<file path="config.mk">
export PLATFORM = ihp-sg13g2
export DESIGN_NAME = s298_bist_ctrl
export DESIGN_NICKNAME = d
export VERILOG_FILES = /design/src/rtl/s298_bist_ctrl.sv
export SDC_FILE = /design/constraint.sdc
export NUM_CORES = 1
export LEC_CHECK = 0
export BUFFER_PORTS_ARGS = -buffer_cell sg13g2_buf_2
export CAP_MARGIN = 20
export CORE_MARGIN = 22
export CORE_UTILIZATION = 45
export DETAILED_ROUTE_END_ITERATION = 8
export PLACE_DENSITY_LB_ADDON = 0.3
export SLEW_MARGIN = 0
export SYNTH_ARGS = -nofsm -noshare
export SYNTH_HDL_FRONTEND = slang
export SYNTH_SLANG_ARGS = --single-unit
</file>
<file path="constraint.sdc">
create_clock -name CK -period 4.84 [get_ports CK]
set_input_delay 0.242 -clock CK [delete_from_list [all_inputs] [get_ports CK]]
set_output_delay 0.242 -clock CK [all_outputs]
set_load 0.02 [all_outputs]
</file>
<file path="src/rtl/s298_bist_ctrl.sv">
// -----------------------------------------------------------------------------
// s298_bist_ctrl
//
// Built-in self-test sequencer for one camouflaged s298 core instance. A run
// does four things in order:
//   1. Holds the core in reset.
//   2. Applies pseudo-random patterns from a Galois LFSR to the core inputs.
//   3. Compacts the six core outputs into a Galois MISR.
//   4. Reports the final signature and whether it matches a golden value.
//
// Optional feature macro: S298_BIST_ABORT_EN
//   When it is defined, an extra input port `abort` is added. It ends a run in
//   progress and returns the block to IDLE.
//
// Ports
//   CK            in   clock, rising edge
//   RN            in   synchronous active-low reset
//   start         in   begin a run (accepted in IDLE or DONE only)
//   seed          in   LFSR start value, captured on accepted start
//   num_patterns  in   number of patterns to apply, captured on accepted start
//   golden        in   expected signature, captured on accepted start
//   abort         in   (S298_BIST_ABORT_EN only) abandon the current run
//   core_rst_n    out  drives the core's RN
//   core_in       out  {G2,G1,G0} to the core
//   core_out      in   {G133,G132,G118,G117,G67,G66} from the core
//   busy          out  run in progress
//   done          out  run complete, sticky until the next accepted start
//   pass          out  signature matched golden, valid while done=1
//   signature     out  final MISR value, valid while done=1
//
// Timing
//   Every output is registered. A start sampled at edge 0 raises busy at that
//   same edge. Done and the result are published one edge after the state
//   enters DONE, at edge 1+RST_CYCLES+num_patterns+DRAIN_CYCLES. At that edge
//   busy falls and done rises together, so the two never overlap or gap.
// -----------------------------------------------------------------------------
module s298_bist_ctrl #(
  parameter int unsigned       LFSR_W       = 16,
  parameter int unsigned       MISR_W       = 16,
  parameter int unsigned       CNT_W        = 16,
  parameter logic [LFSR_W-1:0] LFSR_POLY    = LFSR_W'(16'hB400),
  parameter logic [MISR_W-1:0] MISR_POLY    = MISR_W'(16'hB400),
  parameter int unsigned       RST_CYCLES   = 2,
  parameter int unsigned       DRAIN_CYCLES = 1
) (
  input  logic              CK,
  input  logic              RN,
  input  logic              start,
  input  logic [LFSR_W-1:0] seed,
  input  logic [CNT_W-1:0]  num_patterns,
  input  logic [MISR_W-1:0] golden,
`ifdef S298_BIST_ABORT_EN
  input  logic              abort,
`endif
  output logic              core_rst_n,
  output logic [2:0]        core_in,
  input  logic [5:0]        core_out,
  output logic              busy,
  output logic              done,
  output logic              pass,
  output logic [MISR_W-1:0] signature
);

  typedef enum logic [2:0] {
    S_IDLE,
    S_RST,
    S_RUN,
    S_DRAIN,
    S_DONE
  } state_t;

  // Terminal counts for the phase counter. The counter is shared by RST, RUN
  // and DRAIN and restarts from zero at each phase change.
  localparam logic [CNT_W-1:0] RST_LAST   = CNT_W'(RST_CYCLES - 1);
  localparam logic [CNT_W-1:0] DRAIN_LAST =
      CNT_W'((DRAIN_CYCLES == 0) ? 0 : DRAIN_CYCLES - 1);
  localparam logic [CNT_W-1:0] CNT_ONE    = CNT_W'(1);

  state_t              state_q;
  logic [LFSR_W-1:0]   lfsr_q;
  logic [MISR_W-1:0]   misr_q;
  logic [CNT_W-1:0]    cnt_q;
  logic [CNT_W-1:0]    npat_q;
  logic [MISR_W-1:0]   golden_q;
  logic                busy_q;
  logic                done_q;
  logic                pass_q;
  logic [MISR_W-1:0]   sig_q;
  logic                core_rst_n_q;
  logic [2:0]          core_in_q;

  logic [LFSR_W-1:0]   lfsr_d;
  logic [MISR_W-1:0]   misr_d;
  logic [CNT_W-1:0]    npat_last;

  // One Galois step of each shift register.
  assign lfsr_d = (lfsr_q >> 1) ^ (lfsr_q[0] ? LFSR_POLY : '0);
  assign misr_d = ((misr_q >> 1) ^ (misr_q[0] ? MISR_POLY : '0)) ^ MISR_W'(core_out);

  // RUN is only entered with npat_q != 0, so this never underflows while it
  // is in use. Comparing against N-1 lets N = 2^CNT_W-1 run to completion
  // without the counter wrapping.
  assign npat_last = npat_q - CNT_ONE;

  always_ff @(posedge CK) begin
    if (!RN) begin
      state_q      <= S_IDLE;
      lfsr_q       <= '0;
      misr_q       <= '0;
      cnt_q        <= '0;
      npat_q       <= '0;
      golden_q     <= '0;
      busy_q       <= 1'b0;
      done_q       <= 1'b0;
      pass_q       <= 1'b0;
      sig_q        <= '0;
      core_rst_n_q <= 1'b0;
      core_in_q    <= 3'b000;
    end else begin
      case (state_q)
        S_IDLE, S_DONE: begin
          // Publish the result one edge after entering DONE. The MISR is
          // frozen in DONE, so repeating this every cycle is harmless.
          if (state_q == S_DONE) begin
            done_q <= 1'b1;
            busy_q <= 1'b0;
            sig_q  <= misr_q;
            pass_q <= (misr_q == golden_q);
          end
          if (start) begin
            // An all-zero seed would lock the LFSR at zero, so it is
            // replaced with 1.
            lfsr_q       <= (seed == '0) ? LFSR_W'(1) : seed;
            npat_q       <= num_patterns;
            golden_q     <= golden;
            misr_q       <= '0;
            cnt_q        <= '0;
            done_q       <= 1'b0;
            pass_q       <= 1'b0;
            busy_q       <= 1'b1;
            core_rst_n_q <= 1'b0;
            core_in_q    <= 3'b000;
            state_q      <= S_RST;
          end
        end

        S_RST: begin
          if (cnt_q == RST_LAST) begin
            cnt_q <= '0;
            if (npat_q != '0) begin
              // The first pattern is the seed itself.
              core_rst_n_q <= 1'b1;
              core_in_q    <= lfsr_q[2:0];
              state_q      <= S_RUN;
            end else begin
              // No patterns: the MISR is still zero from start.
              state_q <= S_DONE;
            end
          end else begin
            cnt_q <= cnt_q + CNT_ONE;
          end
        end

        S_RUN: begin
          misr_q <= misr_d;
          lfsr_q <= lfsr_d;
          if (cnt_q == npat_last) begin
            cnt_q     <= '0;
            core_in_q <= 3'b000;
            if (DRAIN_CYCLES == 0) begin
              core_rst_n_q <= 1'b0;
              state_q      <= S_DONE;
            end else begin
              state_q <= S_DRAIN;
            end
          end else begin
            cnt_q     <= cnt_q + CNT_ONE;
            core_in_q <= lfsr_d[2:0];
          end
        end

        S_DRAIN: begin
          misr_q <= misr_d;
          if (cnt_q == DRAIN_LAST) begin
            cnt_q        <= '0;
            core_rst_n_q <= 1'b0;
            state_q      <= S_DONE;
          end else begin
            cnt_q <= cnt_q + CNT_ONE;
          end
        end

        default: begin
          state_q <= S_IDLE;
        end
      endcase

`ifdef S298_BIST_ABORT_EN
      // Abort overrides every transition above while a run is in progress.
      if (abort && (state_q == S_RST || state_q == S_RUN || state_q == S_DRAIN)) begin
        state_q      <= S_IDLE;
        busy_q       <= 1'b0;
        done_q       <= 1'b0;
        cnt_q        <= '0;
        core_rst_n_q <= 1'b0;
        core_in_q    <= 3'b000;
      end
`endif
    end
  end

  assign core_rst_n = core_rst_n_q;
  assign core_in    = core_in_q;
  assign busy       = busy_q;
  assign done       = done_q;
  assign pass       = pass_q;
  assign signature  = sig_q;

endmodule

</file>
* Word level (Yosys, flattened, before mapping)
Index checks and enable logic that the tools add are counted.
** Word-level totals
- Flip-flop bits (word level) :: 106
- Latch bits :: 0
- Memory bits (writable) :: 0
- Memory bits (read-only) :: 0
- Input bits :: 57
- Word-level logic and storage cells :: 83
- Memories :: 0
** Operators by class
- $add $sub $neg :: 2
- Multiply operators :: 0
- Divide/modulo/power cells :: 0
- $lt $le $gt $ge :: 0
- Equality and inequality tests :: 12
- Shift-type cells :: 0
- Muxes and demuxes :: 33
- Bitwise logic cells :: 3
- Reductions and logical operators :: 21
** Operator list (number)
- two-way mux 16 bit :: 8
- case mux 16 bit (2 select lines) :: 2
- case mux 16 bit (4 select lines) :: 1
- == test 16 bit :: 2
- logical NOT 16 bit :: 2
- bitwise XOR 15 x 16 -> 16 bit :: 2
- two-way mux 3 bit :: 9
- adder 16 x 1 -> 16 bit, second input constant :: 1
- == test 16 x 1 -> 1 bit, second input constant :: 1
- nonzero test 16 bit :: 1
- subtractor 16 x 1 -> 16 bit, second input constant :: 1
- bitwise XOR 16 x 6 -> 16 bit :: 1
- case mux 3 bit (4 select lines) :: 1
- AND reduction 2 bit :: 6
- two-way mux 1 bit :: 10
- inequality test 2 bit, second input constant :: 5
- case mux 3 bit (3 select lines) :: 1
- AND reduction 4 bit :: 2
- == test 3 x 2 -> 1 bit, second input constant :: 2
- nonzero test 2 bit :: 3
- nonzero test 3 bit :: 2
- AND reduction 5 bit :: 1
- nonzero test 4 bit :: 1
- OR reduction 2 bit :: 2
- other kinds (4) :: 4

* Logic depth before layout (Yosys ltp)
Gate-level depths: netlist of run 1.
- Depth after elaboration :: 4
- Mapped depth :: 10

* Worst setup path before layout of run 1
Ideal clock, no wire load.
- Path kind :: register -> register
- Start :: register npat_q[1]
- End :: register cnt_q[4]
- Setup time :: 0.122 ns
- Arrival time :: 1.402 ns
- Data required time :: 4.718 ns
- Setup slack :: 3.316 ns
- Cell stages (with the launch flop) :: 11
- Path buffers :: 3
- Period minus slack after synthesis :: 1.524 ns
- Cells stage by stage :: dfrbpq_1 > buf_8 > nor3_2 > nand3_1 > xnor2_1 > or4_1 > or4_1 > buf_4 > a21oi_2 > buf_8 > o21ai_1
** On the way
- Cells in the longest elaborated chain, start to end :: 4
** Ends and longest elaborated chain
- start: declaration :: line 83 : logic [CNT_W-1:0] npat_q;
- start signal: assignment :: line 134 : npat_q <= num_patterns;
- subtractor 16 x 1 -> 16 bit :: line 103 : assign npat_last = npat_q - CNT_ONE;
- == test 16 bit :: line 167 : if (cnt_q == npat_last) begin
- two-way mux 16 bit :: line 167
- case mux 16 bit (4 select lines) :: line 120 : case (state_q)
- end signal: assignment :: line 160 : cnt_q <= cnt_q + CNT_ONE;
- end signal: assignment :: line 177 : cnt_q <= cnt_q + CNT_ONE;
- end signal: assignment :: line 189 : cnt_q <= cnt_q + CNT_ONE;
- end: declaration :: line 82 : logic [CNT_W-1:0] cnt_q;
Every way passes these cells.
A chain may end at the register's enable or synchronous reset.

* Worst setup path after layout of run 1
- Start :: register npat_q[1]
- End :: register cnt_q[7]
The elaborated chain is that of the path after synthesis.

==> results of run 1 <==
## worst max path at each step
stage                                   endpoint  slack, ps
after global routing       cnt_q[9]$_SDFFE_PN0P_       2860
after global placement    cnt_q[11]$_SDFFE_PN0P_       3080
after CTS                 cnt_q[11]$_SDFFE_PN0P_       3020
after floorplan            cnt_q[4]$_SDFFE_PN0P_       3320
after detailed placement  cnt_q[11]$_SDFFE_PN0P_       3030
final                      cnt_q[7]$_SDFFE_PN0P_       3020
## cells in the final DEF (no fill, tap or decap), drive strengths merged
cell type    n
a21oi      102
or2          3
a221oi       3
and3         6
xor2        10
o21ai       18
nand2      122
dfrbpq     106
a21o         3
nand3       31
a22oi        9
nand3b       7
nand4       12
or4          5
inv         18
or3          2
buf        149
tiehi      106
nor2b       19
xnor2       35
nand2b      14
nor2        50
mux2         6
and4         5
nor4        20
and2        10
nor3        33
## logic make-up after synthesis
kind of cell,Yosys count,share of synthesized area [%]
compound gates,135,11.8
xor+xnor,45,6.06
buf+inv,73,5.42
flops,106,48.2
mux,6,1.03
other cells,1,0.0673
simple gates,339,27.4
## final cells by class
type,count,share of cell area (%)
inverters,12,0.506
tie cells,106,5.96
multi-input cells,525,38.7
repair buffers,132,8.53
flip-flops and latches,106,40.2
clock buffers,17,5.81
clock inverters,6,0.253
## routing by layer
| metal | wire (um) | up-vias | track usage [%] |
|---|---|---|---|
| Metal5 | 0 | - | 0 |
| Metal4 | 336 | 0 | 0 |
| Metal3 | 8470 | 70 | 10.5 |
| Metal2 | 11500 | 2217 | 18.6 |
| Metal1 | - | 2770 | - |
## synthesized netlist by cell type (all sizes together) (12+ instances only)
| cell type | n | share of area, % |
|---|---|---|
| dfrbpq | 106 | 48 |
| nand4 | 12 | 1.2 |
| inv | 12 | 0.61 |
| nand3 | 31 | 2.6 |
| buf | 61 | 4.8 |
| nand2b | 14 | 1.2 |
| nor4 | 20 | 2.2 |
| nor2 | 50 | 3.4 |
| a21oi | 102 | 8.6 |
| nor2b | 19 | 1.6 |
| nor3 | 33 | 2.8 |
| o21ai | 18 | 1.5 |
| nand2 | 122 | 8.2 |
| xnor2 | 35 | 4.7 |
## metrics by stage
step / util [%] / setup WS, ps
after global routing: 55.2 / 2860
after detailed placement: 51.9 / 3030
after global placement: 51.9 / 3080
final: 55.2 / 3020
after CTS: 55.2 / 3020
after floorplan: - / 3320
## power breakdown
part	switching (W)	internal (W)
sequential	0.0000255	0.00124
clock	0.000253	0.000499
combinational	0.000142	0.0000941
## sequential cells by signal, indices dropped and copies added, names as in the netlist
register / flops
signature: 16
pass: 1
core_in: 3
busy: 1
golden_q: 16
core_rst_n: 1
cnt_q: 16
state_q: 3
lfsr_q: 16
done: 1
npat_q: 16
misr_q: 16
## worst register-to-register path, stage by stage (launching register included)
cell	delay, ps
dfrbpq_1	220
nor3_2	110
buf_1	170
nand3_1	130
xnor2_1	120
or4_1	220
or4_1	270
a21oi_2	160
buf_1	210
nor3_1	90
==> results.tsv, run 1 <==
metric	value	unit
whs_path_depth	3	
path_delay_family	simple AND/OR/NAND/NOR gates	
cp-end-kind	register	
max_slew.worst_pin.slew	512	ps
synth_cell_types	34	
ir_drop	0.00471	V
clkTransAtPathRegs	30	ps
status	finished, violations left	
finClkSkew	2.79	ps
dieArea	0.0395	mm^2
antenna_found_initial	0	
vias	5057	
reg2regPathDepth	9	
drv_fanout	1	
routedWlPerCell	22.4	um
startpoint	npat_q[1]$_SDFFE_PN0P_	
register_area	0.00519	mm^2
synth_seq_cells	106	
period_share	37.6	%
fin_hold_ws	111	ps
portBuffers	79	
die_w	199	um
syn_inst	705	
failed_checks	fanout limit	
wirelength	20300	um
dp_cells	881	
cts.sinks	106	
areaGrowthSynthToFinish	19.7	%
r2r_start	npat_q[1]$_SDFFE_PN0P_	
nFillCells	1351	
hpwl	16200	um
cp_num_cells	9	
cts_setup_buffers	0	
grt_max_degree	17	
place_area	0.0121	mm^2
multi_input_area	0.00500	mm^2
grt_usage	7.04	%
place.gp.congestion	0.522	
rrSetupSlack	3020	ps
max-slew-margin-rel	79.6	%
finish.instance_area	0.0129	mm^2
via_per_inst	5.59	
hold_viol_final	0	
tapCellCount	0	
placementRows	40	
grt_pass1_wl	32300	um
hold_start	golden[2]	
drv_cap	0	
h-tree-depth	4	
hold_buffers	0	
path_cells	nor3_2, buf_1, nand3_1, xnor2_1, or4_1, or4_1, a21oi_2, buf_1, nor3_1	
antennaDiodeCount	0	
ios	80	
core_area	0.0234	mm^2
syn_area	0.0108	mm^2
nets	957	
cts_tree	done	
cp_max_fo	8	
setup_tns	0	ps
required	5020	ps
min_to	golden_q[2]$_SDFFE_PN0P_	
p_per_area	175	mW/mm^2
fin_cells	904	
crit_buf_inv	2	
worstSetupPathType	reg -> reg	
cts_resized	0	
drt-pass1-iter-count	4	
rsz0062_at_grt	no	
fmax	549	MHz
min_period	1820	ps
clk_latency	300	ps
overflow	0	
yosysSeqAreaShare	48.2	%
start_util	46.1	%
clockBufferDepth	2	
max_stage_delay	270	ps
drv_slew	0	
cp_slowest_cell	or4_1	
min-delay-path-class	in -> reg	
critPathLaunchType	register	
cts_buffers	17	
die_h	199	um
drt-initial-drc-count	220	
drc_errors	0	
ys_warn_count	1	
drive_above_1_share	11.2	%
worstPathArrival	2000	ps
postRouteAntennaNets	0	
ys.flop_type	dfrbpq_1	
reg2reg_to	cnt_q[7]$_SDFFE_PN0P_	
p_total	0.00226	W
p_leak	705	nW
grt_pass1_vias	5175	
cts_root_buffer	buf_8	
syn-mean-instance-area	15.3	um^2
finalSetupViolCount	0	
No activity file was read; power rests on OpenSTA's default activity.
==> run 2: changes to the inputs <==
--- a/config.mk
+++ b/config.mk
@@ -5,6 +5,7 @@
 export SDC_FILE = /design/constraint.sdc
 export NUM_CORES = 1
 export LEC_CHECK = 0
+export ABC_AREA = 1
 export BUFFER_PORTS_ARGS = -buffer_cell sg13g2_buf_2
 export CAP_MARGIN = 20
 export CORE_MARGIN = 22
==> constraint.sdc (replaced) <==
create_clock -name CK -period 1.86 [get_ports CK]
set_input_delay 0.093 -clock CK [delete_from_list [all_inputs] [get_ports CK]]
set_output_delay 0.093 -clock CK [all_outputs]
set_load 0.02 [all_outputs]
==> results.tsv, run 2 <==
metric	value	unit	change
portBuffers	79		unchanged
fin_cells	996		+10%
dp_slack	-144	ps	-3180 ps
grt_max_degree	17		unchanged
drv_cap	0		unchanged
overflow	0		unchanged
core_area	0.0221	mm^2	-5.2%
yosysSeqAreaShare	50.8	%	+2.6 points
drc_errors	0		unchanged
hpwl	15800	um	-2.5%
via_per_inst	5.28		-5.6%
areaGrowthSynthToFinish	33.1	%	
r2r_start	npat_q[0]$_SDFFE_PN0P_		
antenna_found_initial	0		unchanged
drt-pass1-iter-count	5		+1
synth_most_common_cell	a21oi_1		
place.gp.congestion	0.517		-0.79%
p_per_area	642	mW/mm^2	+270%
min_to	npat_q[14]$_SDFFE_PN0P_		
synth_cell_types	29		-15%
die_h	195	um	-2.0%
max_slew.worst_pin.slew	250	ps	-261 ps
clk_latency	300	ps	about the same
synth_seq_cells	106		unchanged
die_w	195	um	-2.0%
syn-mean-instance-area	14.9	um^2	-2.8%
worstPathArrival	2230	ps	+230 ps
cp-end-kind	register		
clockBufferDepth	2		unchanged
syn_area	0.0102	mm^2	-5.2%
reg2reg_to	cnt_q[10]$_SDFFE_PN0P_		
drt-initial-drc-count	204		-7.3%
grt_pass1_wl	32600	um	+0.80%
grt_pass1_vias	5311		+2.6%
rrSetupSlack	-180	ps	-3200 ps
drv_slew	0		unchanged
vias	5257		+4.0%
whs_path_depth	3		unchanged
ys_warn_count	1		unchanged
register_area	0.00520	mm^2	about the same
fmax	490	MHz	-11%
drv_fanout	1		unchanged
status	finished, violations left		
start_util	46.2	%	about the same
cts_buffers	17		unchanged
nFillCells	1197		-11%
rsz0062_at_grt	yes		
drive_above_1_share	15.2	%	+4.0 points
cts_root_buffer	buf_8		
fin_hold_ws	20.2	ps	-91.2 ps
dieArea	0.0379	mm^2	-4.0%
tapCellCount	0		unchanged
min-delay-path-class	in -> reg		
routedWlPerCell	20.5	um	-8.7%
worstSetupPathType	reg -> reg		
antennaDiodeCount	0		unchanged
layout_commonest_cell	tiehi		
ys.flop_type	dfrbpq_1		
failed_checks	fanout limit, setup timing		
cp_max_fo	6		-2
syn_inst	688		-2.4%
dp_cells	928		+5.3%
hold_start	num_patterns[14]		
layout_common_cells	106 x tiehi, 104 x dfrbpq_1, 102 x a21oi_1, 90 x inv_1, 90 x buf_1		
finClkSkew	4.34	ps	+1.55 ps
multi_input_area	0.00436	mm^2	-13%
postRouteAntennaNets	0		unchanged
critPathLaunchType	register		
synth_top_area_share	50.8	%	+2.6 points
clkTransAtPathRegs	30	ps	about the same
synth_common_cells	107 x a21oi_1, 106 x dfrbpq_1, 87 x inv_1		
p_leak	605	nW	-14%
wirelength	20400	um	+0.59%
ios	80		unchanged
max-slew-margin-rel	90.0	%	+10 points
period_share	110	%	+72 points
finalSetupViolCount	23		+23
fin_ws	-182	ps	-3200 ps
nets	1040		+8.7%
p_total	0.00873	W	+290%
ir_drop	0.0120	V	+160%
required	2040	ps	-2980 ps
cts_tree	done		
h-tree-depth	4		unchanged
yosysTopAreaCell	dfrbpq_1		
reg2regPathDepth	15		+6
grt_usage	7.34	%	+0.30 points
min_period	2040	ps	+221 ps
cts.sinks	106		unchanged
hold_viol_final	0		unchanged
placementRows	39		-2.5%
synthTopCellsByArea	dfrbpq_1 51%, a21oi_1 9.5%, o21ai_1 6.9%		
final_core_util	61.4	%	+6.2 points
[run 2: cell count changes in the layout (fill, tap and decap cells not counted), sizes merged, moves of 9 or more]
cell | before | now
nand3 | 31 | 20
nand2 | 122 | 85
and2 | 10 | 0
buf | 149 | 200
nor3 | 33 | 19
nor2 | 50 | 64
inv | 18 | 94
nand2b | 14 | 5
o21ai | 18 | 78
xnor2 | 35 | 22
nor4 | 20 | 6
dlygate4sd3 | 0 | 29
[run 2: where the power goes]
part           switching [W]  total (W)  internal [W]
combinational        0.00155    0.00255      0.000999
clock               0.000682    0.00203       0.00135
sequential          0.000255    0.00414       0.00389
total                0.00249    0.00873       0.00624
[run 2: final cells by class]
class | instances | share of cell area (%)
timing repair buffer | 203 | 14.3
clock inverter | 6 | 0.240
multi-input combinational | 461 | 32.1
tie | 106 | 5.65
clock buffer | 26 | 5.99
sequential | 106 | 38.2
inverter | 88 | 3.57
[run 2: stage by stage]
| stage | instance area [um^2] | setup TNS [ps] |
|---|---|---|
| after floorplan | 11000 | -762 |
| after global placement | 12100 | -798 |
| after detailed placement | 12100 | -1740 |
| after CTS | 13500 | -1700 |
| after global routing | 13600 | -7950 |
| final | 13600 | -3150 |
[run 2: how the worst max path moves through the flow]
| stage | start | end | slack [ps] | depth (start not counted) |
|---|---|---|---|---|
| after floorplan | npat_q[0]$_SDFFE_PN0P_ | cnt_q[13]$_SDFFE_PN0P_ | -80 | 15 |
| after global placement | npat_q[0]$_SDFFE_PN0P_ | state_q[0]$_SDFFE_PN0P_ | -90 | 16 |
| final | npat_q[0]$_SDFFE_PN0P_ | cnt_q[10]$_SDFFE_PN0P_ | -180 | 15 |
| after CTS | npat_q[0]$_SDFFE_PN0P_ | cnt_q[10]$_SDFFE_PN0P_ | -110 | 15 |
| after detailed placement | npat_q[0]$_SDFFE_PN0P_ | state_q[0]$_SDFFE_PN0P_ | -140 | 18 |
| after global routing | npat_q[0]$_SDFFE_PN0P_ | cnt_q[10]$_SDFFE_PN0P_ | -400 | 16 |
[run 2: repair_timing]
| item | 4_1_cts | 5_1_grt |
|---|---|---|
| hold buffers | 29 | 0 |
| gates cloned | 0 | 0 |
| pin swaps | 5 | 16 |
| gates resized for setup | 8 | 20 |
| setup buffers | 4 | 4 |
| endpoints found under the hold margin | 29 | 0 |
| setup endpoints to repair | 19 | 27 |
[run 2: worst max-delay path, cell delays in order, from the launching register on]
cell      delay [ps]
dfrbpq_2         180
nor2_2            60
nand4_1          160
nor3_2           160
nand4_1          210
nor3_2           140
nand3_1          170
nand2_1           80
xnor2_1           90
nor2b_1          110
nand3_1          120
nand2_2           70
nand2_2           60
o21ai_1          130
buf_4            160
nor2_2            30
[run 2: cell families after synthesis]
family	Yosys count	synth area share, %
AOI/OAI and AO/OA	202	18.5
xor gates and xnor gates	37	5.25
buffers and inverters	120	7.15
DFF	106	50.8
other	1	0.0710
and+or+nand+nor	222	18.2
[run 2: metal layers]
layer / up-vias / part of all wire [%] / global-route usage (%) / wire length (um)
Metal5: - / 0 / 0 / 0
Metal4: 0 / 2.3 / 0.0116 / 471
Metal3: 98 / 41 / 11.0 / 8380
Metal2: 2284 / 57 / 19.3 / 11600
Metal1: 2875 / - / - / -
==> run 3: changes to the inputs <==
--- a/config.mk
+++ b/config.mk
@@ -5,12 +5,13 @@
 export SDC_FILE = /design/constraint.sdc
 export NUM_CORES = 1
 export LEC_CHECK = 0
-export ABC_AREA = 1
 export BUFFER_PORTS_ARGS = -buffer_cell sg13g2_buf_2
 export CAP_MARGIN = 20
 export CORE_MARGIN = 22
 export CORE_UTILIZATION = 45
 export DETAILED_ROUTE_END_ITERATION = 8
+export GPL_ROUTABILITY_DRIVEN = 0
+export HOLD_SLACK_MARGIN = 0.06
 export PLACE_DENSITY_LB_ADDON = 0.3
 export SLEW_MARGIN = 0
 export SYNTH_ARGS = -nofsm -noshare
==> results.tsv, run 3 (same netlist as run 1, synthesis figures left out) <==
metric	value	unit	change
grt_pass1_vias	5462		+2.8%
postRouteAntennaNets	0		unchanged
max_slew.worst_pin.slew	314	ps	+63.1 ps
tapCellCount	0		unchanged
drv_fanout	1		unchanged
nets	1025		-1.4%
failed_checks	fanout limit		
place_area	0.0122	mm^2	+1.0%
finish.instance_area	0.0139	mm^2	+2.1%
fin_cells	972		-2.4%
status	finished, violations left		
dieArea	0.0395	mm^2	+4.2%
portBuffers	79		unchanged
r2r_start	npat_q[0]$_SDFFE_PN0P_		
routedWlPerCell	22.6	um	+10%
drv_cap	0		unchanged
metal2_length	12500	um	+8.1%
via_per_inst	5.55		+5.1%
hold_start	seed[1]		
pwr-share-seq	55.4	%	+7.9 points
clk_latency	300	ps	about the same
setup_tns	0	ps	+3150 ps
grt_usage	7.66	%	+0.32 points
max-slew-margin-rel	87.5	%	-2.5 points
p_clk_share	32.7	%	+9.4 points
p_per_area	429	mW/mm^2	-33%
startpoint	npat_q[0]$_SDFFE_PN0P_		
antenna_found_initial	0		unchanged
fmax	591	MHz	+21%
vias	5392		+2.6%
die_h	199	um	+2.1%
grt_pass1_wl	34900	um	+7.3%
finalSetupViolCount	0		-100%
cp_max_fo	7		+1
max_stage_delay	300	ps	+90 ps
start_util	46.1	%	about the same
cp_num_cells	9		-6
ir_drop	0.0103	V	-14%
wirelength	22000	um	+7.8%
min-delay-path-class	in -> reg		
drt-pass1-iter-count	4		-1
path_cells	nor3_2, buf_1, nand4_1, mux2_1, o21ai_1, or4_1, a21oi_2, buf_8, o21ai_1		
placementRows	40		+2.6%
wl_metal4	658	um	+40%
clockBufferDepth	2		unchanged
p_leak	666	nW	+10%
rsz0062_at_grt	no		
critPathLaunchType	register		
finClkSkew	3.41	ps	-0.928 ps
fin_ws	167	ps	+348 ps
die_w	199	um	+2.1%
cp_slowest_cell	or4_1		
h-tree-depth	4		unchanged
worstPathArrival	1870	ps	-360 ps
reg2regPathDepth	9		-6
drc_errors	0		unchanged
cp-end-kind	register		
worstSetupPathType	reg -> reg		
layout_common_cells	122 x nand2_1, 106 x dfrbpq_1, 106 x tiehi, 101 x a21oi_1, 82 x buf_2		
drt-initial-drc-count	266		+30%
overflow	0		unchanged
power_switching	0.00111	W	-55%
whs_path_depth	5		+2
hpwl	16700	um	+6.0%
p_int	0.00485	W	-22%
cts_buffers	17		unchanged
path_common_cell	o21ai_1		
cts_root_buffer	buf_8		
netSwitchingFraction	18.6	%	-9.9 points
required	2040	ps	about the same
cts.sinks	106		unchanged
clkTransAtPathRegs	30	ps	about the same
drive_above_1_share	10.9	%	-4.3 points
layout_commonest_cell	nand2_1		
dp_cells	893		-3.8%
min_period	1690	ps	-348 ps
antennaDiodeCount	0		unchanged
grt_max_degree	17		unchanged
p_comb_share	11.9	%	-17 points
drv_slew	0		unchanged
cts_tree	done		
areaGrowthSynthToFinish	28.8	%	
path_delay_family	simple AND/OR/NAND/NOR gates		
dp_slack	108	ps	+252 ps
core_area	0.0234	mm^2	+5.5%
ios	80		unchanged
hold_viol_final	0		unchanged
route.metal3.wl	8840	um	+5.5%
crit_buf_inv	2		+1
period_share	91.0	%	-19 points
[run 3: changes by cell type in the layout (fill, tap and decap cells not counted), sizes merged, moves of 21 or more]
cell and delta:
buf -33, dlygate4sd3 +21, nand2 +37, inv -76, o21ai -60
[run 3: layer usage]
layer | vias to the layer above | global-route usage (%) | share of wire (%)
Metal1 | 2909 | - | -
Metal2 | 2376 | 20.5 | 57
Metal3 | 107 | 11.2 | 40
Metal4 | 0 | 0 | 3.0
Metal5 | - | 0 | 0
[run 3: worst register-to-register path, stage delays in order, from the launching register on]
cell and delay, ps:
dfrbpq_1 220, nor3_2 180, buf_1 150, nand4_1 140, mux2_1 160, o21ai_1 90
or4_1 300, a21oi_2 160, buf_8 120, o21ai_1 60
[run 3: worst paths after layout]
check | to | slack, ps
max | cnt_q[5]$_SDFFE_PN0P_ | 170
min | lfsr_q[1]$_SDFFE_PN0P_ | 80
max reg2reg | cnt_q[5]$_SDFFE_PN0P_ | 170
min reg2reg | done$_SDFFE_PN0P_ | 290
[run 3: through the flow]
stage | total power [W] | hold WS, ps | utilization [%]
after detailed placement | 0.00396 | 266 | 52.4
after global placement | 0.00395 | 265 | 52.4
after CTS | 0.00599 | 62.6 | 59.2
final | 0.00596 | 78.8 | 59.4
after global routing | 0.00617 | 77.8 | 59.4
after floorplan | 0.00377 | 199 | -
[run 3: power groups by stage]
stage | logic (W) | registers (W) | clock network, W
finish | 0.000709 | 0.00330 | 0.00195
global route | 0.000788 | 0.00331 | 0.00207
floorplan | 0.000460 | 0.00331 | 0
global placement | 0.000619 | 0.00333 | 0
detailed placement | 0.000626 | 0.00333 | 0
CTS | 0.000695 | 0.00330 | 0.00199
[run 3: cell type report]
cell class | count | area [um^2]
Sequential cell | 106 | 5190
Multi-Input combinational cell | 525 | 5010
Clock buffer | 17 | 749
Timing Repair Buffer | 200 | 2070
Tie cell | 106 | 769
Clock inverter | 6 | 32.7
Inverter | 12 | 65.3
Fill cell | 1274 | 9480
[run 3: timing repair]
item | CTS | global route
hold buffers | 50 | 0
gates resized for setup | 0 | 1
setup buffers | 0 | 6
setup endpoints to repair | 0 | 6
endpoints found under the hold margin | 50 | 0
